$ cat config.mk
export PLATFORM = ihp-sg13g2
export DESIGN_NAME = mem_access_unit
export DESIGN_NICKNAME = d
export VERILOG_FILES = /design/src/rtl/mem_access_unit.sv
export SDC_FILE = /design/constraint.sdc
export NUM_CORES = 1
export LEC_CHECK = 0
export BUFFER_PORTS_ARGS = -buffer_cell sg13g2_buf_2
export CORE_MARGIN = 24
export CORE_UTILIZATION = 29
export DETAILED_ROUTE_END_ITERATION = 8
export GPL_ROUTABILITY_DRIVEN = 0
export HOLD_SLACK_MARGIN = 0.06
export PLACE_DENSITY = 0.58
export SLEW_MARGIN = 15
export SYNTH_ARGS = -nofsm -noshare
export SYNTH_HDL_FRONTEND = slang
export SYNTH_SLANG_ARGS = --single-unit
$ cat constraint.sdc
create_clock -name clk -period 3 [get_ports clk]
set_input_delay 0.6 -clock clk [delete_from_list [all_inputs] [get_ports clk]]
set_output_delay 0.6 -clock clk [all_outputs]
set_load 0.02 [all_outputs]
$ cat src/rtl/mem_access_unit.sv
// Load/store sequencer in front of data_memory: byte/half/word accesses with
// read-modify-write for sub-word stores and sign/zero extension for sub-word loads.
module mem_access_unit #(
    parameter int W = 32,
    parameter int N = 5
) (
    input  logic         clk,
    input  logic         rst,
    input  logic         req_valid,
    output logic         req_ready,
    input  logic         req_write,
    input  logic [1:0]   req_size,
    input  logic         req_unsigned,
    input  logic [N+1:0] req_addr,
    input  logic [W-1:0] req_wdata,
    output logic         resp_valid,
    output logic [W-1:0] resp_rdata,
    output logic         resp_error,
    output logic [N-1:0] mem_address,
    output logic         MemRead,
    output logic         MemWrite,
    output logic [W-1:0] mem_write_data,
    input  logic [W-1:0] mem_read_data
);

    localparam logic [1:0] SIZE_BYTE = 2'b00;
    localparam logic [1:0] SIZE_HALF = 2'b01;
    localparam logic [1:0] SIZE_WORD = 2'b10;

    typedef enum logic [1:0] {IDLE, READ, WRITE, RESP} state_t;

    state_t       state_reg;
    logic         write_reg;
    logic         unsigned_reg;
    logic [1:0]   size_reg;
    logic [1:0]   lane_reg;
    logic [W-1:0] wdata_reg;

    logic         resp_valid_reg;
    logic         resp_error_reg;
    logic [W-1:0] resp_rdata_reg;
    logic         mem_read_reg;
    logic         mem_write_reg;
    logic [N-1:0] mem_address_reg;
    logic [W-1:0] mem_write_data_reg;

    logic         req_error;
    logic [3:0]   lane_sel;
    logic [W-1:0] wdata_rep;
    logic [W-1:0] merged_word;
    logic [W-1:0] load_ext;
    logic [7:0]   byte_val;
    logic [15:0]  half_val;

    assign req_ready      = (state_reg == IDLE) && rst;
    assign resp_valid     = resp_valid_reg;
    assign resp_error     = resp_error_reg;
    assign resp_rdata     = resp_rdata_reg;
    assign MemRead        = mem_read_reg;
    assign MemWrite       = mem_write_reg;
    assign mem_address    = mem_address_reg;
    assign mem_write_data = mem_write_data_reg;

    always_comb begin
        req_error = (req_size == 2'b11)
                 || ((req_size == SIZE_HALF) && req_addr[0])
                 || ((req_size == SIZE_WORD) && (req_addr[1:0] != 2'b00));
    end

    // Store data replicated across lanes so each lane picks its slice directly.
    always_comb begin
        case (size_reg)
            SIZE_BYTE: wdata_rep = {4{wdata_reg[7:0]}};
            SIZE_HALF: wdata_rep = {2{wdata_reg[15:0]}};
            default:   wdata_rep = wdata_reg;
        endcase
    end

    generate
        for (genvar gi = 0; gi < 4; gi++) begin : g_lane
            localparam logic [1:0] LANE = 2'(gi);
            assign lane_sel[gi] = (size_reg == SIZE_WORD)
                               || ((size_reg == SIZE_HALF) && (lane_reg[1] == LANE[1]))
                               || ((size_reg == SIZE_BYTE) && (lane_reg == LANE));
            assign merged_word[8*gi +: 8] = lane_sel[gi] ? wdata_rep[8*gi +: 8]
                                                         : mem_read_data[8*gi +: 8];
        end
    endgenerate

    always_comb begin
        byte_val = 8'(mem_read_data >> {lane_reg, 3'b000});
        half_val = lane_reg[1] ? mem_read_data[31:16] : mem_read_data[15:0];
        case (size_reg)
            SIZE_BYTE: load_ext = {{24{~unsigned_reg & byte_val[7]}}, byte_val};
            SIZE_HALF: load_ext = {{16{~unsigned_reg & half_val[15]}}, half_val};
            default:   load_ext = mem_read_data;
        endcase
    end

    // Strobes are registered with the state so MemWrite falls with the async reset.
    always_ff @(posedge clk or negedge rst) begin
        if (!rst) begin
            state_reg          <= IDLE;
            write_reg          <= 1'b0;
            unsigned_reg       <= 1'b0;
            size_reg           <= 2'b00;
            lane_reg           <= 2'b00;
            wdata_reg          <= '0;
            resp_valid_reg     <= 1'b0;
            resp_error_reg     <= 1'b0;
            resp_rdata_reg     <= '0;
            mem_read_reg       <= 1'b0;
            mem_write_reg      <= 1'b0;
            mem_address_reg    <= '0;
            mem_write_data_reg <= '0;
        end else begin
            resp_valid_reg <= 1'b0;
            resp_error_reg <= 1'b0;
            case (state_reg)
                IDLE: begin
                    if (req_valid) begin
                        write_reg       <= req_write;
                        unsigned_reg    <= req_unsigned;
                        size_reg        <= req_size;
                        lane_reg        <= req_addr[1:0];
                        wdata_reg       <= req_wdata;
                        mem_address_reg <= req_addr[N+1:2];
                        if (req_error) begin
                            state_reg      <= RESP;
                            resp_valid_reg <= 1'b1;
                            resp_error_reg <= 1'b1;
                        end else if (req_write && (req_size == SIZE_WORD)) begin
                            state_reg          <= WRITE;
                            mem_write_reg      <= 1'b1;
                            mem_write_data_reg <= req_wdata;
                        end else begin
                            state_reg    <= READ;
                            mem_read_reg <= 1'b1;
                        end
                    end
                end
                READ: begin
                    mem_read_reg <= 1'b0;
                    if (write_reg) begin
                        state_reg          <= WRITE;
                        mem_write_reg      <= 1'b1;
                        mem_write_data_reg <= merged_word;
                    end else begin
                        state_reg      <= RESP;
                        resp_valid_reg <= 1'b1;
                        resp_rdata_reg <= load_ext;
                    end
                end
                WRITE: begin
                    mem_write_reg  <= 1'b0;
                    state_reg      <= RESP;
                    resp_valid_reg <= 1'b1;
                end
                RESP: begin
                    state_reg      <= IDLE;
                    resp_rdata_reg <= '0;
                end
                default: state_reg <= IDLE;
            endcase
        end
    end

endmodule

==> results.md, run 1 <==
* Avg Cell Area, Syn at approximately 18 µm²
* Worst EP arrival at about 1800 ps
* Initial DRC count at 269
* Diodes inserted at 0
* # hold bufs at CTS at 0
* CTS H-tree lvls at 5
* Initial antenna violation count at 0
* Tmin final at roughly 1600 ps
* Sequential fraction of the synthesis area at 0.5151
* Crit path max-delay family: buffers and inverters
* Most frequent cells in the layout: buf_2 (151), dfrbpq_1 (113), buf_1 (75)
* GRT overflow at 0
* Number of I/O pins at approximately 150
* Worst reg2reg setup slack at roughly 1500 ps
* Syn_nets at 678
* Worst EP required at roughly 3200 ps
* Area of the core at 36,380 µm²
* DR WL/cell at 35.77 µm
* Number of setup buffers added after CTS at 0
* Worst slew pin tran at roughly 480 ps
* Via density at ~6.3
* Clock sinks at between 100 and 150
* Fill cells at roughly 2,300
* Global-route usage over all layers at 0.06864
* Synth top area share at 0.5151
* Max Transition Viols Final at 0
* Period utilisation layout at 0.5220
* Syn Inst Count at 600
* # DRC at 0
* ANT nets after route at 0
* Worst Setup Path Type: primary input to register
* Fmax achieved at approximately 0.64 GHz
* CP Launch Type: primary input
* Pleak at roughly 1500 nW
* RSZ-0062 raised after global routing: false
* Max-slew headroom at 0.8096
* # resized after CTS at 0
* Rows at 50
* Initial core utilization at 0.2955
* Nets at 902
* Largest area contributor in the netlist: dfrbpq_1
* Max-Cap Viols at 0
* Max clock buf depth at 3
* Ys Warns at 1
* CP Cell Sequence: buf_2 > nor2b_1 > and3_1 > a21o_1 > buf_1 > buf_1 > o21ai_1 > o21ai_1
* Slowest stage delay, CP at 250 ps
* Die extent in x at between 200 and 250 µm
* CTS clock-pin slew for the worst setup and hold paths at about 20 ps
* Hold crit path type: register to register
* Final hold vios at 0
* Ranking of synthesized cells by area: dfrbpq_1 (52%), mux2_1 (11%), o21ai_1 (5.2%)
* Outcome: finished, violations left
* Drt first pass iters at 4
* Vias in the first global route at about 5,600
* Commonest non-fill, non-tap cell in the layout: buf_2
* Largest net degree at the start of global routing at 17
* Max-fanout violation count at 1
* Via count at 5,274
* Final setup vio count at 0
* Clk_skew at about 6.7 ps
* CTS tree: built
* Root buffer cell: buf_8
* Setup_tns at 0 ps
* Area of the die at about 58,000 µm²
* Area grow syn2layout at 26.79%
* Crit-path slowest cell: buf_1
* P per Cell Area at 581.0 nW/µm²
* Post-DP HPWL at 24,570 µm
* VDD IR max at between 5 and 6 mV
* Share of layout cells above drive strength 1 at 0.2509
* Total CTS buffers at 49
* First-pass GRT wire length at roughly 43,000 µm
* Port Buf Inserts at about 150
* Clk Latency, worst-skew pair at 370 ps
* Tapcells at 0
* Failing checks: max-fanout violations
* Ys flop type: dfrbpq_1
* Distinct cells, synth at 31
* Worst Path Max Fanout at 8
* Critical path buffer and inverter count at 3
* Worst setup EP type: register
* Hold slack at 280.1 ps
* Register bit count reported by yosys at 113
* Die Y at 240.5 µm
* Mapped Area at about 11,000 µm²
* WL final at approximately 30,000 µm
cells in the mapped netlist, drive strengths merged, types with 13 or more instances:
master  number
dfrbpq     113
nand2       75
mux2        67
o21ai       62
buf         53
a21oi       50
a22oi       34
nand3       24
inv         21
nor2b       21
a221oi      15
nand2b      14
nor2        13
final cells by class:
cell class	count	area [µm²]	area share
clock buffers	49	1504	0.1104
clock inverters	15	81.65	0.005991
inverters	21	114.3	0.008388
multi-input cells	413	4478	0.3286
flip-flops and latches	113	5536	0.4062
repair buffers	226	1914	0.1405
final timing paths:
check	depth (start not counted)	endpoint	from
max in group asynchronous	5	resp_rdata[6]	rst
worst max-delay path	8	mem_write_data[2]	req_size[1]
worst min-delay path	2	mem_write_data[5]	mem_write_data[5]
min in group asynchronous	1	mem_address[3]	rst
worst max register to register	8	mem_write_data[2]	state_reg[1]
worst min register to register	2	mem_write_data[5]	mem_write_data[5]
worst min-delay path: stages, from the launching register on:
cell	delay, ps
dfrbpq_1	170
nand2_1	40
o21ai_1	40
metrics by stage:
stage	area, µm²	worst slack, ps	instances	power (mW)	util
floorplan	10750	1593	600	4.982	-
CTS	13630	1445	837	7.973	0.3746
detailed placement	12040	1067	773	5.738	0.3310
global route	13630	1310	837	8.319	0.3746
global placement	12040	1106	773	5.728	0.3310
finish	13630	1434	837	7.918	0.3746
routing by layer:
metal	vias up	track usage	routed length, µm
Metal4	7	0	721
Metal2	2457	0.1620	14890
Metal5	-	0	28
Metal3	123	0.1169	14300
Metal1	2687	-	-
cell families after synthesis:
kind of cell,after synthesis,synth area share
and+or+nand+nor,173,0.1367
AOI/OAI and AO/OA,172,0.1631
DFF,113,0.5151
buffers and inverters,74,0.06837
muxes,68,0.1167
report_power, final:
part	internal (mW)	switching [mW]
logic	1.04	1.34
registers	2.99	0.335
clock network	1.59	0.619
total	5.62	2.30
Note: power is estimated with default switching activity, not from simulation.
==> inputs of run 2 (changes only) <==
Settings changed: PLACE_DENSITY 0.58 to 0.6.
Clock period 3 ns to 1.3 ns, I/O delays scaled along.
==> run 2 against run 1 <==
Net effect:
- the run still ends with max-fanout violations unresolved
- register-to-register slack got worse by 1400 ps
- non-clock buffer count up 40
- sequential share of layout area fell by 1.6 points
- cell count rose by 4.8%
- flip-flop and latch count stayed put
- highest routed layer is now Metal4
- critical path depth down 2
- final area increased by 4.2%
- die area stayed put
==> results.md, run 2 (synthesis gave the netlist of run 1 again) <==
* Outcome: finished, violations left (unchanged)
* Failing checks: max-fanout violations (unchanged)
* Die extent in x at 240.5 µm (unchanged)
* Via density at 6.161 (was 6.301)
* Most frequent cells in the layout: buf_2 (173), dfrbpq_1 (113), nand2_1 (74) (was buf_2 (151), dfrbpq_1 (113), buf_1 (75))
* Drt first pass iters at 4 (unchanged)
* FF+latch area at 5536 µm² (unchanged)
* Area grow syn2layout at 32.11% (was 26.79%)
* Final hold vios at 0 (unchanged)
* Global-route usage over all layers at 0.07052 (was 0.06864)
* Nets at 942 (was 902)
* Share of layout cells above drive strength 1 at 0.2759 (was 0.2509)
* Number of I/O pins at 152 (unchanged)
* Fill cells at 2,273 (was 2,301)
* Clk_skew at 11.56 ps (was 6.691 ps)
* Initial DRC count at 255 (was 269)
* CP Launch Type: register (was primary input)
* CTS tree: built (unchanged)
* GRT overflow at 0 (unchanged)
* CP Cell Sequence: nor2b_2 > buf_2 > a21oi_1 > buf_1 > a21oi_1 > o21ai_1 (was buf_2 > nor2b_1 > and3_1 > a21o_1 > buf_1 > buf_1 > o21ai_1 > o21ai_1)
* Vias in the first global route at 5,716 (was 5,582)
* Most used cell, CP: a21oi_1
* Hold crit path type: primary input to register (was register to register)
* Diodes inserted at 0 (unchanged)
* Max-slew headroom at 0.8727 (was 0.8096)
* Period utilisation layout at 0.9158
* # DRC at 0 (unchanged)
* Worst slew pin tran at 319.1 ps (was 477.4 ps)
* WL final at 30,790 µm (was 29,940 µm)
* Largest net degree at the start of global routing at 17 (unchanged)
* Worst setup EP type: register (unchanged)
* Fmax achieved at about 0.84 GHz
* VDD IR max at 21.89 mV (was 5.291 mV)
* Port Buf Inserts at 151 (unchanged)
* Post-DP HPWL at 24,990 µm (was 24,570 µm)
* Worst Path Max Fanout at 8 (unchanged)
* Clk Latency, worst-skew pair at 370 ps (about the same)
* Clock sinks at 113 (unchanged)
* Max-Cap Viols at 0 (unchanged)
* Root buffer cell: buf_8 (unchanged)
* Via count at 5,403 (was 5,274)
* Crit-path slowest cell: dfrbpq_1 (was buf_1)
* Total CTS buffers at 49 (unchanged)
* Worst EP required at 1540 ps (was 3240 ps)
* First-pass GRT wire length at 44,450 µm (was 43,210 µm)
* Tmin final at 1191 ps
* Initial antenna violation count at 0 (unchanged)
* Commonest non-fill, non-tap cell in the layout: buf_2 (unchanged)
* CTS clock-pin slew for the worst setup and hold paths at 20 ps (about the same)
* RSZ-0062 raised after global routing: false (unchanged)
* Area of the die at 57,850 µm² (unchanged)
* Max Transition Viols Final at 0 (unchanged)
* Die Y at 240.5 µm (unchanged)
* Initial core utilization at 0.2955 (unchanged)
* Setup_tns at 0 ps (unchanged)
* Tapcells at 0 (unchanged)
* Worst EP arrival at 1430 ps (was 1810 ps)
* Worst Setup Path Type: register to register (was primary input to register)
* P per Cell Area at 1314 nW/µm² (was 581.0 nW/µm²)
* Hold slack at 94.83 ps (was 280.1 ps)
* Slowest stage delay, CP at 270 ps (was 250 ps)
* Rows at 50 (unchanged)
* Multi-input gate area at 4482 µm² (was 4478 µm²)
* Pleak at 1492 nW (was 1514 nW)
* Fin util at 0.3903 (was 0.3746)
* ANT nets after route at 0 (unchanged)
* CTS H-tree lvls at 5 (unchanged)
* DR WL/cell at 35.10 µm (was 35.77 µm)
* Final setup vio count at 0 (unchanged)
* Area of the core at 36,380 µm² (unchanged)
* Max-fanout violation count at 1 (unchanged)
* Max clock buf depth at 3 (unchanged)
-- run 2: worst paths after layout --
check,from,to,slack [ps],cells past startpoint
setup / recovery,size_reg[1],mem_write_data[31],110,6
hold / removal,req_wdata[20],wdata_reg[20],90,2
setup reg to reg,size_reg[1],mem_write_data[31],110,6
hold reg to reg,resp_rdata[14],resp_rdata[14],280,2
max in group asynchronous,rst,mem_write_data[21],700,3
min in group asynchronous,rst,mem_address[2],170,1
-- run 2: stage by stage --
stage | total power, mW | area, µm² | setup WS, ps | instances
floorplan | 11.50 | 10750 | 232.7 | 600
global placement | 13.48 | 12370 | -11.22 | 798
detailed placement | 13.55 | 12370 | -47.44 | 798
CTS | 18.74 | 14060 | 65.34 | 868
global route | 19.62 | 14200 | 6.074 | 877
finish | 18.66 | 14200 | 109.4 | 877
-- run 2: final cells by class --
| class | instances | share of cell area |
|---|---|---|
| Inverter | 21 | 0.008050 |
| Clock inverter | 15 | 0.005750 |
| Timing Repair Buffer | 266 | 0.1748 |
| Clock buffer | 49 | 0.1059 |
| Multi-Input combinational cell | 413 | 0.3156 |
| Sequential cell | 113 | 0.3899 |
-- run 2: what timing repair did --
action,CTS,global route
setup buffers,0,1
endpoints found under the hold margin,6,8
endpoints found under the setup margin,0,7
hold buffers,6,8
gates resized for setup,0,1
-- run 2: worst max-delay path, delay by kind of cell (launching register included) --
kind                   cells  cell delay, ps
AO/OA/AOI/OAI              3             300
buffers and inverters      2             320
flip-flops                 1             270
AND/OR/NAND/NOR            1             180
-- run 2: power breakdown --
part           switching, mW  internal, mW
sequential             0.751          6.89
clock                   1.47          3.68
combinational           3.22          2.66
total                   5.44          13.2
-- run 2: per-layer routing --
| layer | GRT usage | vias up | wire length, µm |
|---|---|---|---|
| Metal5 | 0 | - | 0 |
| Metal4 | 0.003976 | 0 | 1154 |
| Metal3 | 0.1208 | 137 | 14610 |
| Metal2 | 0.1617 | 2503 | 15020 |
| Metal1 | - | 2763 | - |
==> inputs of run 3 (changes only) <==
Settings changed: GPL_TIMING_DRIVEN from default to 0.
==> run 3 against run 2 <==
Net effect:
- the flow still finishes with violations (max-fanout violations)
- clock power about the same
- register-to-register slack worse by 80 ps
- critical path depth up 3
- critical endpoint is now mem_write_data[15]
- highest routed layer unchanged
==> results.md, run 3 (synthesis gave the netlist of run 1 again) <==
* Via density at 6.287 (was 6.161)
* Switching pwr at 5.820 mW (was 5.436 mW)
* Max-slew headroom at 0.8962 (was 0.8727)
* Slowest stage delay, CP at 170 ps (was 270 ps)
* Period utilisation layout at 0.9792 (was 0.9158)
* Nets at 966 (was 942)
* CTS clock-pin slew for the worst setup and hold paths at 20 ps (about the same)
* Outcome: finished, violations left (unchanged)
* Max-Cap Viols at 0 (unchanged)
* Via count at 5,665 (was 5,403)
* Worst slew pin tran at 260.3 ps (was 319.1 ps)
* Vias in the first global route at 5,882 (was 5,716)
* Pint at 13.92 mW (was 13.23 mW)
* Hold slack at 90.30 ps (was 94.83 ps)
* Clk Latency, worst-skew pair at 380 ps (was 370 ps)
* Crit-path slowest cell: dfrbpq_1 (unchanged)
* First-pass GRT wire length at 48,310 µm (was 44,450 µm)
* Max Transition Viols Final at 0 (unchanged)
* Commonest non-fill, non-tap cell in the layout: buf_2 (unchanged)
* Share of layout cells above drive strength 1 at 0.3396 (was 0.2759)
* FF+latch area at 5538 µm² (was 5536 µm²)
* Inst Count DP at 809 (was 798)
* Worst Path Max Fanout at 8 (unchanged)
* Area of the die at 57,850 µm² (unchanged)
* Clk_skew at 17.99 ps (was 11.56 ps)
* CTS H-tree lvls at 5 (unchanged)
* Area of the core at 36,380 µm² (unchanged)
* Sequential fraction of design power at 0.384 (was 0.410)
* Final setup vio count at 0 (unchanged)
* Most frequent cells in the layout: buf_2 (198), dfrbpq_1 (112), nand2_1 (68) (was buf_2 (173), dfrbpq_1 (113), nand2_1 (74))
* Total CTS buffers at 49 (unchanged)
* Die extent in x at 240.5 µm (unchanged)
* Worst setup EP type: register (unchanged)
* Layout Cells excl Fill at 901 (was 877)
* Pleak at 1453 nW (was 1492 nW)
* RSZ-0062 raised after global routing: true (was false)
* Max clock buf depth at 3 (unchanged)
* Drt first pass iters at 4 (unchanged)
* Tmin final at 1273 ps (was 1191 ps)
* CP Launch Type: register (unchanged)
* ANT nets after route at 0 (unchanged)
* Clock sinks at 113 (unchanged)
* Diodes inserted at 0 (unchanged)
* Area grow syn2layout at 39.06% (was 32.11%)
* Power share of the combinational group at 0.355 (was 0.315)
* Fin util at 0.4109 (was 0.3903)
* DR WL/cell at 38.19 µm (was 35.10 µm)
* GRT overflow at 0 (unchanged)
* Switching part of the total at 0.2948 (was 0.2912)
* Final hold vios at 0 (unchanged)
* Crit path max-delay family: buffers and inverters (unchanged)
* CP Cell Sequence: buf_4 > or2_1 > a21o_1 > buf_2 > buf_4 > buf_2 > o21ai_1 > nand2b_2 > a22oi_1 (was nor2b_2 > buf_2 > a21oi_1 > buf_1 > a21oi_1 > o21ai_1)
* Critical path buffer and inverter count at 4 (was 2)
* Port Buf Inserts at 151 (unchanged)
* Multi-input gate area at 4520 µm² (was 4482 µm²)
* Rows at 50 (unchanged)
* Fill cells at 2,268 (was 2,273)
* Worst slack, placed at -581.8 ps (was -47.44 ps)
* Largest net degree at the start of global routing at 17 (unchanged)
* Hold crit path type: primary input to register (unchanged)
* Fmax achieved at 0.7856 GHz (was 0.8399 GHz)
* Max-fanout violation count at 1 (unchanged)
* Initial DRC count at 246 (was 255)
* Tapcells at 0 (unchanged)
* Die Y at 240.5 µm (unchanged)
* Root buffer cell: buf_8 (unchanged)
* Worst Setup Path Type: register to register (unchanged)
* Global-route usage over all layers at 0.07731 (was 0.07052)
* Worst EP required at 1540 ps (about the same)
* P per Cell Area at 1321 nW/µm² (was 1314 nW/µm²)
* Post-DP HPWL at 27,420 µm (was 24,990 µm)
* Clock Power Share at 0.261 (was 0.275)
* Initial core utilization at 0.2955 (unchanged)
* Final worst slack at 27.02 ps (was 109.4 ps)
* WL final at 34,410 µm (was 30,790 µm)
* Worst EP arrival at 1510 ps (was 1430 ps)
* VDD IR max at 22.52 mV (was 21.89 mV)
* Failing checks: max-fanout violations (unchanged)
* Number of I/O pins at 152 (unchanged)
* Design Power at 19.74 mW (was 18.66 mW)
* Initial antenna violation count at 0 (unchanged)
* CTS tree: built (unchanged)
* # DRC at 0 (unchanged)
## run 3: final timing paths
| kind | from | end | slack [ps] | cells after the start |
|---|---|---|---|---|
| worst max-delay path | size_reg[0] | mem_write_data[15] | 30 | 9 |
| min in group asynchronous | rst | wdata_reg[24] | 240 | 2 |
| worst min register to register | mem_write_data[25] | mem_write_data[25] | 280 | 2 |
| worst max register to register | size_reg[0] | mem_write_data[15] | 30 | 9 |
| worst min-delay path | req_wdata[18] | wdata_reg[18] | 90 | 2 |
| max in group asynchronous | rst | resp_rdata[0] | 380 | 4 |
## run 3: worst reg2reg max path, stage delays in order (launching register included)
cell and delay [ps]:
dfrbpq_1 170, buf_4 110, or2_1 110, a21o_1 110
buf_2 120, buf_4 120, buf_2 130, o21ai_1 70
nand2b_2 130, a22oi_1 90
## run 3: power groups by stage
stage                     logic (mW)  clock network (mW)  registers, mW
after detailed placement        6.39                   0           7.60
after global placement          6.03                   0           7.60
after global routing            7.56                5.38           7.72
final                           7.01                5.15           7.59
after CTS                       6.72                5.18           7.59
after floorplan                 3.60                   0           7.90
## run 3: metrics by stage
stage	cell area, µm²	setup TNS [ps]
global placement	12120	-72770
detailed placement	12540	-27170
global route	14950	-21.83
finish	14950	0
floorplan	10750	0
CTS	14430	0
## run 3: timing repair
action / in CTS / in global routing
setup buffers: 8 / 4
pin swaps: 2 / 7
hold buffers: 1 / 17
setup endpoints to repair: 98 / 47
gates resized for setup: 56 / 35
hold endpoints to repair: 1 / 18
## run 3: per-layer routing
layer   GRT usage  routed length, µm  vias up  part of all wire
Metal1          -                  -     2820                 -
Metal2     0.1838              17110     2672              0.50
Metal3     0.1284              15930      173              0.46
Metal4   0.002851               1373        0             0.040
Metal5          0                  0        -                 0
## run 3: final cells by class
cell class / count / share of cell area
Buffer: 51 / 0.04491
Clock buffer: 49 / 0.1006
Clock inverter: 15 / 0.005463
Inverter: 21 / 0.007647
Multi-Input combinational cell: 413 / 0.3024
Sequential cell: 113 / 0.3705
Timing Repair Buffer: 239 / 0.1685
